File: config.mk
export PLATFORM = ihp-sg13g2
export DESIGN_NAME = crc_serial_engine_flat
export DESIGN_NICKNAME = d
export VERILOG_FILES = /design/src/rtl/crc_serial_engine_if.sv /design/src/rtl/crc_serial_engine.sv /design/src/flat_wrapper.sv
export SDC_FILE = /design/constraint.sdc
export NUM_CORES = 1
export LEC_CHECK = 0
export ABC_AREA = 1
export BUFFER_PORTS_ARGS = -buffer_cell sg13g2_buf_2
export CAP_MARGIN = 20
export CORE_MARGIN = 30
export CORE_UTILIZATION = 54
export CTS_CLUSTER_DIAMETER = 150
export CTS_CLUSTER_SIZE = 5
export DETAILED_ROUTE_END_ITERATION = 6
export PLACE_DENSITY = 0.78
export SLEW_MARGIN = 20
export SYNTH_ARGS = -nofsm -noshare
export SYNTH_HDL_FRONTEND = slang
export SYNTH_SLANG_ARGS = --single-unit
File: constraint.sdc
create_clock -name clock_i -period 1.3 [get_ports clock_i]
set_input_delay 0.065 -clock clock_i [delete_from_list [all_inputs] [get_ports clock_i]]
set_output_delay 0.065 -clock clock_i [all_outputs]
set_load 0.01 [all_outputs]
File: src/rtl/crc_serial_engine_if.sv
// Bit-serial CRC engine bus: framed serial input on one side, FCS stream
// and frame status on the other. The master drives the frame bits and the
// slave (the engine) drives status and FCS back.
interface crc_serial_engine_if #(
  parameter int WIDTH = 16
) ();
  logic             data;
  logic             data_valid;
  logic             sof;
  logic             eof;
  logic             check_mode;
  logic             busy;
  logic             fcs_bit;
  logic             fcs_valid;
  logic [WIDTH-1:0] fcs_reg;
  logic             done;
  logic             crc_ok;
  logic             crc_err;

  modport master (
    output data, data_valid, sof, eof, check_mode,
    input  busy, fcs_bit, fcs_valid, fcs_reg, done, crc_ok, crc_err
  );

  modport slave (
    input  data, data_valid, sof, eof, check_mode,
    output busy, fcs_bit, fcs_valid, fcs_reg, done, crc_ok, crc_err
  );
endinterface

File: src/rtl/crc_serial_engine.sv
// Parametrised bit-serial CRC engine. Absorbs a framed LSB-first bit stream
// and either appends the FCS serially (generate mode) or compares the final
// register against a residue (check mode). All outputs are registered.
module crc_serial_engine #(
  parameter int               WIDTH   = 16,
  parameter logic [WIDTH-1:0] POLY    = 16'h8408,
  parameter logic [WIDTH-1:0] INIT    = 16'h0000,
  parameter logic [WIDTH-1:0] XOR_OUT = 16'h0000,
  parameter logic [WIDTH-1:0] RESIDUE = 16'h0000
) (
  input  logic                 clock_i,
  input  logic                 reset_n_i,
  crc_serial_engine_if.slave   bus
);
  localparam int            CW       = $clog2(WIDTH + 1);
  localparam logic [CW-1:0] CNT_LAST = CW'(WIDTH);

  typedef enum logic [1:0] {S_IDLE, S_ACCUM, S_SHIFT, S_RESULT} state_e;

  state_e           state_q;
  logic [WIDTH-1:0] r_q;
  logic [WIDTH-1:0] shreg_q;
  logic [WIDTH-1:0] fcs_reg_q;
  logic [CW-1:0]    cnt_q;
  logic             mode_q;
  logic             busy_q;
  logic             fcs_bit_q;
  logic             fcs_valid_q;
  logic             done_q;
  logic             ok_q;
  logic             err_q;

  logic             accept_d;
  logic             mode_d;
  logic [WIDTH-1:0] r_d;
  logic [WIDTH-1:0] final_d;

  // One reflected CRC step for a single input bit.
  function automatic logic [WIDTH-1:0] crc_update(input logic [WIDTH-1:0] r,
                                                  input logic             d);
    crc_update = (r >> 1) ^ ((d ^ r[0]) ? POLY : '0);
  endfunction

  // Decide whether this bit is taken and what the register becomes; a sof
  // restarts from INIT whether we are idle or mid-frame.
  always_comb begin
    accept_d = 1'b0;
    case (state_q)
      S_IDLE:  accept_d = bus.data_valid & bus.sof;
      S_ACCUM: accept_d = bus.data_valid;
      default: accept_d = 1'b0;
    endcase
    mode_d  = bus.sof ? bus.check_mode : mode_q;
    r_d     = crc_update(bus.sof ? INIT : r_q, bus.data);
    final_d = r_d ^ XOR_OUT;
  end

  // Frame FSM with registered outputs. cnt_q counts FCS bits already put on
  // fcs_bit, so bit 0 is presented in the cycle right after eof.
  always_ff @(posedge clock_i) begin
    if (!reset_n_i) begin
      state_q     <= S_IDLE;
      r_q         <= INIT;
      shreg_q     <= '0;
      fcs_reg_q   <= INIT;
      cnt_q       <= '0;
      mode_q      <= 1'b0;
      busy_q      <= 1'b0;
      fcs_bit_q   <= 1'b0;
      fcs_valid_q <= 1'b0;
      done_q      <= 1'b0;
      ok_q        <= 1'b0;
      err_q       <= 1'b0;
    end else begin
      done_q <= 1'b0;
      case (state_q)
        S_IDLE, S_ACCUM: begin
          if (accept_d) begin
            r_q       <= r_d;
            mode_q    <= mode_d;
            fcs_reg_q <= r_d;
            if (bus.sof) begin
              ok_q  <= 1'b0;
              err_q <= 1'b0;
            end
            if (bus.eof) begin
              fcs_reg_q <= final_d;
              busy_q    <= 1'b1;
              if (mode_d) begin
                ok_q    <= (r_d == RESIDUE);
                err_q   <= (r_d != RESIDUE);
                done_q  <= 1'b1;
                state_q <= S_RESULT;
              end else begin
                shreg_q     <= final_d >> 1;
                fcs_bit_q   <= final_d[0];
                fcs_valid_q <= 1'b1;
                cnt_q       <= CW'(1);
                state_q     <= S_SHIFT;
              end
            end else begin
              state_q <= S_ACCUM;
            end
          end
        end
        S_SHIFT: begin
          if (cnt_q == CNT_LAST) begin
            fcs_bit_q   <= 1'b0;
            fcs_valid_q <= 1'b0;
            busy_q      <= 1'b0;
            done_q      <= 1'b1;
            state_q     <= S_IDLE;
          end else begin
            fcs_bit_q <= shreg_q[0];
            shreg_q   <= shreg_q >> 1;
            cnt_q     <= cnt_q + CW'(1);
          end
        end
        S_RESULT: begin
          busy_q  <= 1'b0;
          state_q <= S_IDLE;
        end
        default: begin
          busy_q  <= 1'b0;
          state_q <= S_IDLE;
        end
      endcase
    end
  end

  assign bus.busy      = busy_q;
  assign bus.fcs_bit   = fcs_bit_q;
  assign bus.fcs_valid = fcs_valid_q;
  assign bus.fcs_reg   = fcs_reg_q;
  assign bus.done      = done_q;
  assign bus.crc_ok    = ok_q;
  assign bus.crc_err   = err_q;
endmodule

File: src/flat_wrapper.sv
// flat-port wrapper written by rule: the top's interface ports become plain ports
module crc_serial_engine_flat 
#(
  parameter int               WIDTH   = 16,
  parameter logic [WIDTH-1:0] POLY    = 16'h8408,
  parameter logic [WIDTH-1:0] INIT    = 16'h0000,
  parameter logic [WIDTH-1:0] XOR_OUT = 16'h0000,
  parameter logic [WIDTH-1:0] RESIDUE = 16'h0000
)
  (clock_i, reset_n_i, bus_data, bus_data_valid, bus_sof, bus_eof, bus_check_mode, bus_busy, bus_fcs_bit, bus_fcs_valid, bus_fcs_reg, bus_done, bus_crc_ok, bus_crc_err);
  crc_serial_engine_if #(.WIDTH(WIDTH)) bus_i ();
  input  logic clock_i;
  input  logic reset_n_i;
  input wire logic [$bits(bus_i.data)-1:0] bus_data;
  input wire logic [$bits(bus_i.data_valid)-1:0] bus_data_valid;
  input wire logic [$bits(bus_i.sof)-1:0] bus_sof;
  input wire logic [$bits(bus_i.eof)-1:0] bus_eof;
  input wire logic [$bits(bus_i.check_mode)-1:0] bus_check_mode;
  output wire logic [$bits(bus_i.busy)-1:0] bus_busy;
  output wire logic [$bits(bus_i.fcs_bit)-1:0] bus_fcs_bit;
  output wire logic [$bits(bus_i.fcs_valid)-1:0] bus_fcs_valid;
  output wire logic [$bits(bus_i.fcs_reg)-1:0] bus_fcs_reg;
  output wire logic [$bits(bus_i.done)-1:0] bus_done;
  output wire logic [$bits(bus_i.crc_ok)-1:0] bus_crc_ok;
  output wire logic [$bits(bus_i.crc_err)-1:0] bus_crc_err;
  assign bus_i.data = bus_data;
  assign bus_i.data_valid = bus_data_valid;
  assign bus_i.sof = bus_sof;
  assign bus_i.eof = bus_eof;
  assign bus_i.check_mode = bus_check_mode;
  assign bus_busy = bus_i.busy;
  assign bus_fcs_bit = bus_i.fcs_bit;
  assign bus_fcs_valid = bus_i.fcs_valid;
  assign bus_fcs_reg = bus_i.fcs_reg;
  assign bus_done = bus_i.done;
  assign bus_crc_ok = bus_i.crc_ok;
  assign bus_crc_err = bus_i.crc_err;
  crc_serial_engine #(.WIDTH(WIDTH), .POLY(POLY), .INIT(INIT), .XOR_OUT(XOR_OUT), .RESIDUE(RESIDUE)) u_core (.clock_i(clock_i), .reset_n_i(reset_n_i), .bus(bus_i));
endmodule
Word-level counts from Yosys, hierarchy flattened
Index checks and enable logic that the tools add are counted.
- flip-flop bits (word level): 46
- bits of input ports: 7
- add/subtract/negate cells: 1
- equal/unequal tests: 9
- multiplexer cells: 43
- bitwise logic cells: 3
- reductions and logical operators: 11
- operators with widths (cell ; number):
    2-to-1 mux 16 bit ; 6
    case mux 16 bit (2 select lines) ; 1
    2-to-1 mux 1 bit ; 22
    2-to-1 mux 5 bit ; 4
    zero test 16 bit ; 1
    nonzero test 16 bit ; 1
    XOR 15 x 16 -> 16 bit ; 1
    case mux 5 bit (2 select lines) ; 1
    AND reduction 5 bit ; 2
    case mux 1 bit (2 select lines) ; 4
    2-to-1 mux 2 bit ; 3
    != test 2 bit (second input constant) ; 3
    case mux 2 bit (3 select lines) ; 1
    adder 5 x 1 -> 5 bit (second input constant) ; 1
    == test 5 bit (second input constant) ; 1
    == test 2 bit (second input constant) ; 2
    != test 2 x 1 -> 1 bit (second input constant) ; 2
    AND reduction 2 bit ; 2
    AND reduction 4 bit ; 1
    case mux 1 bit (3 select lines) ; 1
    AND reduction 3 bit ; 1
    == test 2 x 1 -> 1 bit (second input constant) ; 1
    zero test 2 bit ; 1
    nonzero test 2 bit ; 1
    other kinds (3) ; 3

Longest topological paths before layout
Gate-level depths: netlist of the first run.
- word-level depth: 8
- mapped depth: 11

Worst setup path after synthesis of the first run
Ideal clock, no wire load.
- kind: flip-flop to flip-flop
- from: register u_core.state_q[1]
- to: register u_core.shreg_q[10]
- library setup time: 121 ps
- arrival: 878 ps
- required time: 1179 ps
- path slack: 302 ps
- stages on the path, launching flop included: 11
- path buffers: 2
- period minus slack after synthesis: 998 ps
- path through: dfrbpq_1 -> inv_2 -> nor2_2 -> nand3_1 -> nand2_1 -> nor2b_1 -> buf_4 -> buf_8 -> nand2_1 -> nand2_1 -> nor2_1
- word-level cells in the longest chain between the ends: 4
- ends and longest elaborated chain (item ; RTL line ; text):
    from (decl) ; crc_serial_engine.sv:20 ; state_e state_q;
    from (signal assigned) ; crc_serial_engine.sv:62 ; state_q <= S_IDLE;
    from (signal assigned) ; crc_serial_engine.sv:93 ; state_q <= S_RESULT;
    from (signal assigned) ; crc_serial_engine.sv:99 ; state_q <= S_SHIFT;
    == test 2 x 1 -> 1 bit / zero test 2 bit (equally long branches) ; crc_serial_engine.sv:48, crc_serial_engine.sv:76 ;
    case mux 1 bit (2 select lines) / OR reduction 2 bit (equally long branches) ; crc_serial_engine.sv:48, crc_serial_engine.sv:76 ;
    != test 2 x 1 -> 1 bit (no line), or another cell as far along ; n/a ;
    AND reduction 5 bit (no line) ; n/a ;
    to (signal assigned) ; crc_serial_engine.sv:95 ; shreg_q <= final_d >> 1;
    to (signal assigned) ; crc_serial_engine.sv:115 ; shreg_q <= shreg_q >> 1;
    to (decl) ; crc_serial_engine.sv:22 ; logic [WIDTH-1:0] shreg_q;
Several ways; a longest one is shown, not always the timed one.
A chain may end at the register's enable or synchronous reset.

Worst setup path in the final report of the first run
- from: register u_core.state_q[0]
- to: register u_core.shreg_q[2]
Same word-level chain as after synthesis.

==> results of run 1 <==
metrics by stage:
step                      util, %  total power [W]  worst slack, ns
final                        67.9          0.00299            0.129
after global routing         67.9          0.00311          0.00901
after CTS                    67.8          0.00301            0.117
after detailed placement     66.0          0.00244            0.127
after global placement       66.0          0.00242            0.145
after floorplan                 -          0.00229            0.302
layout by cell type (no fill, tap or decap):
master	instances
a21oi_2	1
nand3_1	9
xnor2_1	3
nand2_1	71
nor2_1	61
tiehi	45
nor3_1	11
nand4_1	1
nand3b_1	2
buf_2	31
inv_2	3
nor2b_2	2
a21oi_1	46
inv_4	1
nor2b_1	4
buf_1	25
buf_4	9
nor3_2	1
nand2_2	1
o21ai_1	19
buf_8	4
nor2_2	1
dfrbpq_1	45
nand2b_1	3
inv_1	23
layer usage:
| metal | share of wire [%] | routed length, um |
|---|---|---|
| Metal2 | 57 | 4860 |
| Metal3 | 41 | 3480 |
| Metal4 | 2.1 | 180 |
| Metal5 | 0 | 0 |
critical path: stages, from the launching register on:
cell and delay [ns]:
dfrbpq_1 0.22, nor2_1 0.06, nor2b_2 0.07, nand2_1 0.18, nand2_1 0.11, nand3_1 0.10
buf_1 0.14, nand2_1 0.06, nand2_1 0.06, nor2_1 0.06
layout make-up:
type | instances | share of cell area, %
flip-flops and latches | 45 | 41.4
clock buffers | 9 | 2.45
inverters | 24 | 2.66
tie cells | 45 | 6.13
clock inverters | 3 | 0.307
repair buffers | 60 | 10.5
multi-input cells | 236 | 36.6
cell families (layout without fill, tap and decap cells):
logic type	after synthesis	after routing	share of synthesized area, %
AND/OR/NAND/NOR	167	167	29.2
AO/OA/AOI/OAI	66	66	13.6
flip-flops	45	45	49.5
buffers and inverters	39	96	6.56
XOR/XNOR	3	3	0.978
other	1	45	0.163
power groups by stage:
stage | registers, W | logic [W] | clock network (W)
2_1_floorplan | 0.00206 | 0.000235 | 0
3_3_place_gp | 0.00206 | 0.000368 | 0
3_5_place_dp | 0.00206 | 0.000376 | 0
4_1_cts | 0.00204 | 0.000378 | 0.000598
5_1_grt | 0.00204 | 0.000426 | 0.000640
6_report | 0.00204 | 0.000379 | 0.000579
worst max-delay path by stage:
stage | from | end | slack [ns] | cells after the start
after floorplan | u_core.state_q[1] | u_core.shreg_q[10] | 0.30 | 10
after global placement | u_core.state_q[1] | u_core.shreg_q[8] | 0.15 | 9
after detailed placement | u_core.state_q[1] | u_core.shreg_q[8] | 0.13 | 9
after CTS | u_core.state_q[1] | u_core.shreg_q[8] | 0.12 | 9
after global routing | u_core.state_q[0] | u_core.shreg_q[2] | 0.009 | 9
final | u_core.state_q[0] | u_core.shreg_q[2] | 0.13 | 9
cells in the mapped netlist:
cell,instances,area (sq um)
nand2_1,71,515
nor2_1,61,443
a21oi_1,46,417
dfrbpq_1,45,2200
inv_1,20,109
o21ai_1,19,172
buf_1,11,79.8
nor3_1,11,99.8
nand3_1,9,81.6
nor2b_1,5,45.4
inv_2,3,21.8
nand2b_1,3,27.2
xnor2_1,3,43.5
buf_8,2,47.2
nand3b_1,2,25.4
a21oi_2,1,14.5
buf_2,1,9.07
buf_4,1,14.5
inv_4,1,10.9
nand2_2,1,10.9
nand4_1,1,10.9
nor2_2,1,10.9
nor2b_2,1,12.7
nor3_2,1,16.3
tiehi,1,7.26
what timing repair did:
action,in CTS,in global routing
setup buffers,0,0
gates resized for setup,0,2
setup endpoints to repair,0,3
==> metrics.yaml, run 1 <==
crit_path_start_kind: "register"
drv_fanout: 0
grt_antenna_before_repair: 0
die_area_sq_um: 22700
worstHoldEndpoint: "u_core.bus.fcs_reg[0]"
min_period_over_period_pct: 90.1
cts_buffers: 9
reg2reg_slack_ns: 0.13
critical_path_arrival_ns: 1.29
grt.overflow.total: 0
grt_max_degree: 9
cts.sinks: 45
ios: 29
ys_seq_area_share_pct: 49.5
final_cells: 422
holdPathStages: 3
p_clk_share_pct: 19.3
r2r_cells: 9
clock_skew_ns: 0.00969
drive_gt1_share_pct: 12.8
clock_path_buffers: 2
combPwrFrac_pct: 12.7
ant_nets: 0
use_metal2_pct: 14.7
drv_slew: 0
placedCellCount: 410
start_util_pct: 56.7
dp_hpwl_um: 6860
port_buffers: 28
wl_per_cell_um: 20.2
finalWeightedCongestion: 0.489
crit_required_ns: 1.42
crit_type: "register to register"
setup_viol: 0
sw_frac_of_total_pct: 19.7
clock_latency_ns: 0.24
ys_seq_elements: 45
final.setup.tns_ns: 0
r2r_end: "u_core.shreg_q[2]"
grt_pass1_vias: 2227
min_from: "reset_n_i"
worstSetupEndpointType: "register"
switchingPower_w: 0.000591
cts_tree: "done"
fin_crit_ns: 1.17
stdcell_area_sq_um: 5330
grtUsageTotal_pct: 5.39
post_synth_num_cell_types: 25
core_area_sq_um: 7850
nets: 428
grt-busiest-layer: "Metal2"
grt_pass1_wl_um: 13600
post_dp_cell_area_sq_um: 5170
areaGrowthSynthToFinish_pct: 19.7
cts_root_buf: "buf_4"
holdWs_ns: 0.0404
cts_hold_buf: 0
min_path_type: "primary input to register"
viasPerCell: 5.29
dieHeight_um: 151
largest_reg_flops: 16
firstDrtPassIters: 4
yosys_warnings: 1
h-tree-depth: 3
power.leakage_nw: 175
rsz0062_at_grt: "false"
p_per_area_nw_per_um2: 562
internal-power_w: 0.00240
die-width_um: 151
nWellTaps: 0
hold_violations: 0
path_clk_slew_ns: 0.05
drc: 0
num_vias: 2231
slew_headroom_pct: 90.4
metal3_usage_pct: 7.68
seqCellArea_sq_um: 2200
ir_worst_vdd_mv: 9.02
seq_power_share_pct: 68.0
fillers: 428
drtIter0Drc: 173
insertedDiodeCount: 0
synth_area_sq_um: 4450
max-cap-violations: 0
status: "complete, no violations"
r2r-start: "u_core.state_q[0]"
timing.fmax_mhz: 854
path_max_fanout: 6
wirelength_um: 8520
syn_inst: 321
metal4_usage_pct: 0
synth_area_per_cell_sq_um: 13.9
core.rowCount: 23
worstMarginPinSlew_ns: 0.242
multi_input_area_sq_um: 1950
Power figures use the tool's default switching activity.
==> run 2, diff against run 1 <==
- ABC_AREA: 1 -> not set
==> metrics.yaml, run 2 <==
yosys_warnings: 1  # unchanged
setup_viol: 0  # unchanged
timing.fmax_mhz: 819  # -4.1%
die_area_sq_um: 22500  # -1.2%
clock_latency_ns: 0.23  # about the same
status: "complete, no violations"
synth_comb_area_leader: "simple AND/OR/NAND/NOR gates"
wirelength_um: 7630  # -10%
worstMarginPinSlew_ns: 0.261  # +0.0194 ns
yosys-top-cells-area: "dfrbpq_1 (51%), a21oi_1 (5.8%), mux2_1 (5.8%)"
core_area_sq_um: 7760  # -1.1%
critical_path_arrival_ns: 1.33  # +0.04 ns
synthSimpleGateAreaFrac_pct: 21.0  # -8.1 points
crit_path_start_kind: "register"
synth_compound_area_share_pct: 15.7  # +2.1 points
cts_root_buf: "buf_4"
synth_area_per_cell_sq_um: 16.8  # +22%
crit_type: "register to register"
firstDrtPassIters: 4  # unchanged
max-cap-violations: 0  # unchanged
grt.overflow.total: 0  # unchanged
areaGrowthSynthToFinish_pct: 17.6
yosysMostFrequentCell: "dfrbpq_1"
rsz0062_at_grt: "false"
core.rowCount: 23  # unchanged
grtUsageTotal_pct: 4.80  # -0.59 points
setup_slack_ns: 0.0786  # -0.0501 ns
dp_hpwl_um: 6070  # -12%
grt_max_degree: 9  # unchanged
grt_antenna_before_repair: 0  # unchanged
synth_area_sq_um: 4360  # -2.0%
path_clk_slew_ns: 0.05  # about the same
min_period_over_period_pct: 94.0  # +3.9 points
drv_slew: 0  # unchanged
yosys.area.top_type_share_pct: 50.5  # +0.99 points
yosys_most_used_dff: "dfrbpq_1"
drv_fanout: 0  # unchanged
synth_common_cells: "dfrbpq_1 (45), nand2_1 (33), a21oi_1 (28)"
ys_seq_area_share_pct: 50.5  # +0.99 points
nets: 361  # -16%
post_synth_num_cell_types: 31  # +24%
min_path_type: "primary input to register"
worstSetupEndpointType: "register"
cts_tree: "done"
start_util_pct: 56.2  # -0.51 points
die-width_um: 150  # -0.59%
clock_path_buffers: 2  # unchanged
yosys.area.top_type: "dfrbpq_1"
p_total_w: 0.00269  # -10%
ios: 29  # unchanged
largest_reg_flops: 16  # unchanged
viasPerCell: 5.59  # +5.8%
hold_violations: 0  # unchanged
ys_seq_elements: 45  # unchanged
syn_inst: 259  # -19%
finalWeightedCongestion: 0.484  # -1.1%
insertedDiodeCount: 0  # unchanged
fillers: 380  # -11%
cts_buffers: 9  # unchanged
fin_crit_ns: 1.22  # +0.0501 ns
clock_skew_ns: 0.00375  # -0.00594 ns
routed-wl-metal4_um: 99  # -45%
stdcell_area_sq_um: 5130  # -3.7%
drc: 0  # unchanged
ir_worst_vdd_mv: 3.92  # -57%
synthXorXnorAreaFrac_pct: 1.66  # +0.68 points
nWellTaps: 0  # unchanged
dieHeight_um: 150  # -0.59%
post_dp_cell_area_sq_um: 4960  # -4.1%
drive_gt1_share_pct: 18.3  # +5.5 points
h-tree-depth: 3  # unchanged
cts_post_setup_buffers_inserted: 0  # unchanged
grt_pass1_vias: 2008  # -9.8%
wl_metal2_um: 4180  # -14%
ant_nets: 0  # unchanged
final.setup.tns_ns: 0  # unchanged
path_max_fanout: 8  # +2
slew_headroom_pct: 89.6  # -0.77 points
cts.sinks: 45  # unchanged
port_buffers: 28  # unchanged
p_per_area_nw_per_um2: 524  # -6.7%
grt_pass1_wl_um: 11900  # -12%
drtIter0Drc: 123  # -29%
num_vias: 1985  # -11%
crit_required_ns: 1.41  # about the same
final_cell_mix: "dfrbpq_1 (45), tiehi (45), nand2_1 (33), buf_2 (33), a21oi_1 (28)"
power.leakage_nw: 189  # +7.8%
wl_per_cell_um: 21.5  # +6.5%
routed-wl-metal3_um: 3350  # -3.7%
synth_mux_area_share_pct: 5.82  # +5.8 points
pre_cts_slack_ns: 0.103  # -0.0233 ns
## run 2: changes by cell type after synthesis, sizes merged, moves of 5 or more
cell / change
nor2b: +11
nand3: -5
nor2: -46
inv: -19
nand2: -29
mux2: +14
nor4: +6
nor3: -10
a21oi: -9
## run 2: worst max-delay path, cell delays in order, from the launching register on
cell and delay (ns):
dfrbpq_1 0.22, nand2b_1 0.11, or4_1 0.20, a22oi_1 0.18
buf_1 0.21, nand2_1 0.11, a21oi_2 0.07
## run 2: where the power goes
part / internal (W) / total (W) / switching [W]
combinational: 0.0000786 / 0.000211 / 0.000132
clock: 0.000261 / 0.000555 / 0.000294
sequential: 0.00191 / 0.00192 / 0.0000164
## run 2: kinds of logic (layout without fill, tap and decap cells)
kind of cell / Yosys count / in the layout
and+or+nand+nor: 104 / 104
AOI/OAI and AO/OA: 67 / 67
DFF: 45 / 45
buffers and inverters: 23 / 75
muxes: 14 / 14
xor gates and xnor gates: 5 / 5
other: 1 / 45
## run 2: worst paths after layout
check	startpoint	end	slack [ns]	cells past startpoint
max	u_core.cnt_q[0]	u_core.shreg_q[10]	0.08	6
min	reset_n_i	u_core.mode_q	0.05	2
max reg2reg	u_core.cnt_q[0]	u_core.shreg_q[10]	0.08	6
min reg2reg	u_core.bus.crc_ok	u_core.bus.crc_ok	0.29	2
## run 2: area by class of cell
type                            instances  area, sq um  area share, %
Clock buffer                            9          131           2.55
Clock inverter                          3         16.3          0.318
Inverter                                5         27.2          0.530
Multi-Input combinational cell        190         1930           37.6
Sequential cell                        45         2200           43.0
Tie cell                               45          327           6.36
Timing Repair Buffer                   58          497           9.69
## run 2: layer usage
layer / global-route usage (%) / part of all wire, %
Metal2: 12.3 / 55
Metal3: 7.48 / 44
Metal4: 0 / 1.3
Metal5: 0 / 0
## run 2: what timing repair did
action | in CTS | in global routing
endpoints found under the hold margin | 1 | 0
hold buffers | 1 | 0
endpoints found under the setup margin | 0 | 3
gates resized for setup | 0 | 1
## run 2: per-stage QoR
| stage | utilization, % | std cells | hold WS [ns] |
|---|---|---|---|
| finish | 66.1 | 355 | 0.0489 |
| global route | 66.1 | 355 | 0.0406 |
| CTS | 66.0 | 355 | 0.0416 |
| detailed placement | 63.9 | 342 | 0.221 |
| global placement | 63.9 | 342 | 0.220 |
| floorplan | - | 303 | 0.136 |
==> run 3, diff against run 2 <==
- ABC_AREA: not set -> 1
- BUFFER_PORTS_ARGS: -buffer_cell sg13g2_buf_2 -> -buffer_cell sg13g2_buf_1
- RECOVER_POWER: not set -> 50
==> metrics.yaml, run 3 (synthesis gave the netlist of run 1 again) <==
min_path_type: "primary input to register"
slew_headroom_pct: 89.8  # +0.18 points
min_period_over_period_pct: 88.7  # -5.3 points
fin_crit_ns: 1.15  # -0.0685 ns
hold_violations: 0  # unchanged
firstDrtPassIters: 4  # unchanged
port_buffers: 28  # unchanged
nWellTaps: 0  # unchanged
viasPerCell: 5.36  # -4.2%
setup_slack_ns: 0.147  # +0.0685 ns
crit_path_start_kind: "register"
core.rowCount: 23  # unchanged
grt.overflow.total: 0  # unchanged
drv_slew: 0  # unchanged
grtUsageTotal_pct: 5.29  # +0.49 points
cpMaxStageDelayCell: "dfrbpq_1"
min_from: "reset_n_i"
crit_required_ns: 1.41  # about the same
p_total_w: 0.00295  # +9.6%
metal4_usage_pct: 0.0617  # +0.062 points
crit_type: "register to register"
drc: 0  # unchanged
cts_post_setup_buffers_inserted: 0  # unchanged
slowest_delay_ns: 0.24  # +0.02 ns
ir_worst_vdd_mv: 4.46  # +14%
holdWs_ns: 0.0526  # +0.00370 ns
cts_root_buf: "buf_4"
grt_antenna_before_repair: 0  # unchanged
nets: 427  # +18%
die_area_sq_um: 22700  # +1.2%
grt_max_degree: 9  # unchanged
h-tree-depth: 3  # unchanged
grt_pass1_vias: 2195  # +9.3%
status: "complete, no violations"
max-cap-violations: 0  # unchanged
r2r_end: "u_core.shreg_q[6]"
worstMarginPinSlew_ns: 0.257  # -0.00459 ns
drv_fanout: 0  # unchanged
critical_path_arrival_ns: 1.27  # -0.06 ns
final_cell_mix: "nand2_1 (71), nor2_1 (61), buf_1 (56), a21oi_1 (46)"
drive_gt1_share_pct: 5.23  # -13 points
finalWeightedCongestion: 0.489  # +1.1%
final.setup.tns_ns: 0  # unchanged
r2r-start: "u_core.state_q[1]"
pre_cts_slack_ns: 0.0466  # -0.0569 ns
die-width_um: 151  # +0.59%
num_vias: 2255  # +14%
reg2reg_slack_ns: 0.15  # +0.07 ns
r2r_cells: 9  # +3
grt-busiest-layer: "Metal2"
p_per_area_nw_per_um2: 566  # +8.0%
grt_pass1_wl_um: 13300  # +12%
wl_per_cell_um: 20.3  # -5.7%
worstHoldEndpoint: "u_core.bus.done"
cts.sinks: 45  # unchanged
cts_resized: 0  # unchanged
metal3_usage_pct: 7.52  # +0.034 points
layout_commonest_cell: "nand2_1"
path_max_fanout: 8  # unchanged
setup_viol: 0  # unchanged
drtIter0Drc: 126  # +2.4%
cts_hold_buf: 0  # -1
wirelength_um: 8530  # +12%
clock_skew_ns: 0.00686  # +0.00312 ns
worstSetupEndpointType: "register"
largest_reg_flops: 16  # unchanged
cts_tree: "done"
path_clk_slew_ns: 0.05  # about the same
insertedDiodeCount: 0  # unchanged
power.leakage_nw: 180  # -4.5%
holdPathStages: 3  # +1
use_metal2_pct: 14.4  # +2.2 points
core_area_sq_um: 7850  # +1.1%
ios: 29  # unchanged
areaGrowthSynthToFinish_pct: 17.0
cts_buffers: 9  # unchanged
clock_latency_ns: 0.23  # about the same
dieHeight_um: 151  # +0.59%
timing.fmax_mhz: 867  # +5.9%
dp_hpwl_um: 6850  # +13%
rsz0062_at_grt: "false"
start_util_pct: 56.7  # +0.51 points
clock_path_buffers: 2  # unchanged
ant_nets: 0  # unchanged
path_cells: "inv_2 > nor2_2 > buf_1 > buf_1 > nor2_1 > a21oi_1 > nand2_1 > nand2_1 > nor2_1"
run 3: cell count changes in the layout (fill, tap and decap cells not counted), moves of 6 or more:
cell     change
nor2_1      +47
nand2_1     +38
buf_1       +33
buf_2       -31
a21oi_1     +18
inv_1       +15
mux2_1      -14
nor2b_1     -13
a21oi_2      -9
nand2_2      -9
nor3_1       +9
nor4_1       -6
run 3: cell type report:
| cell class | instances | area (sq um) |
|---|---|---|
| Clock buffer | 9 | 131 |
| Tie cell | 45 | 327 |
| Timing Repair Buffer | 59 | 439 |
| Sequential cell | 45 | 2200 |
| Inverter | 24 | 142 |
| Multi-Input combinational cell | 236 | 1950 |
| Clock inverter | 3 | 16.3 |
| Fill cell | 422 | 2640 |
run 3: worst max path at each step:
stage | startpoint | endpoint | slack, ns | cells after the start
2_1_floorplan | u_core.state_q[1] | u_core.shreg_q[10] | 0.30 | 10
3_3_place_gp | bus_sof | u_core.shreg_q[3] | 0.13 | 10
3_5_place_dp | bus_sof | u_core.cnt_q[4] | 0.05 | 10
4_1_cts | u_core.state_q[0] | u_core.cnt_q[4] | 0.05 | 8
5_1_grt | u_core.state_q[1] | u_core.shreg_q[2] | 0.02 | 9
6_report | u_core.state_q[1] | u_core.shreg_q[6] | 0.15 | 9
run 3: worst max-delay path: cells and delay by family (launching register included):
kind / cells / cell delay, ns
AND/OR/NAND/NOR: 5 / 0.29
buffers and inverters: 3 / 0.44
AO/OA/AOI/OAI: 1 / 0.07
flip-flops: 1 / 0.24
run 3: per-stage QoR:
stage               utilization (%)  std cells  cell area, sq um
floorplan                         -        365              4770
global placement               64.5        409              5060
detailed placement             64.5        409              5060
CTS                            66.4        421              5210
global route                   66.4        421              5210
finish                         66.4        421              5210
run 3: power by group:
part | total, W | internal (W) | switching (W)
Combinational | 0.000352 | 0.000123 | 0.000230
Sequential | 0.00203 | 0.00199 | 0.0000430
Clock | 0.000562 | 0.000261 | 0.000300
run 3: layer usage:
metal / share of wire, % / wire length, um
Metal5: 0 / 0
Metal2: 54 / 4640
Metal3: 41 / 3490
Metal4: 4.7 / 399
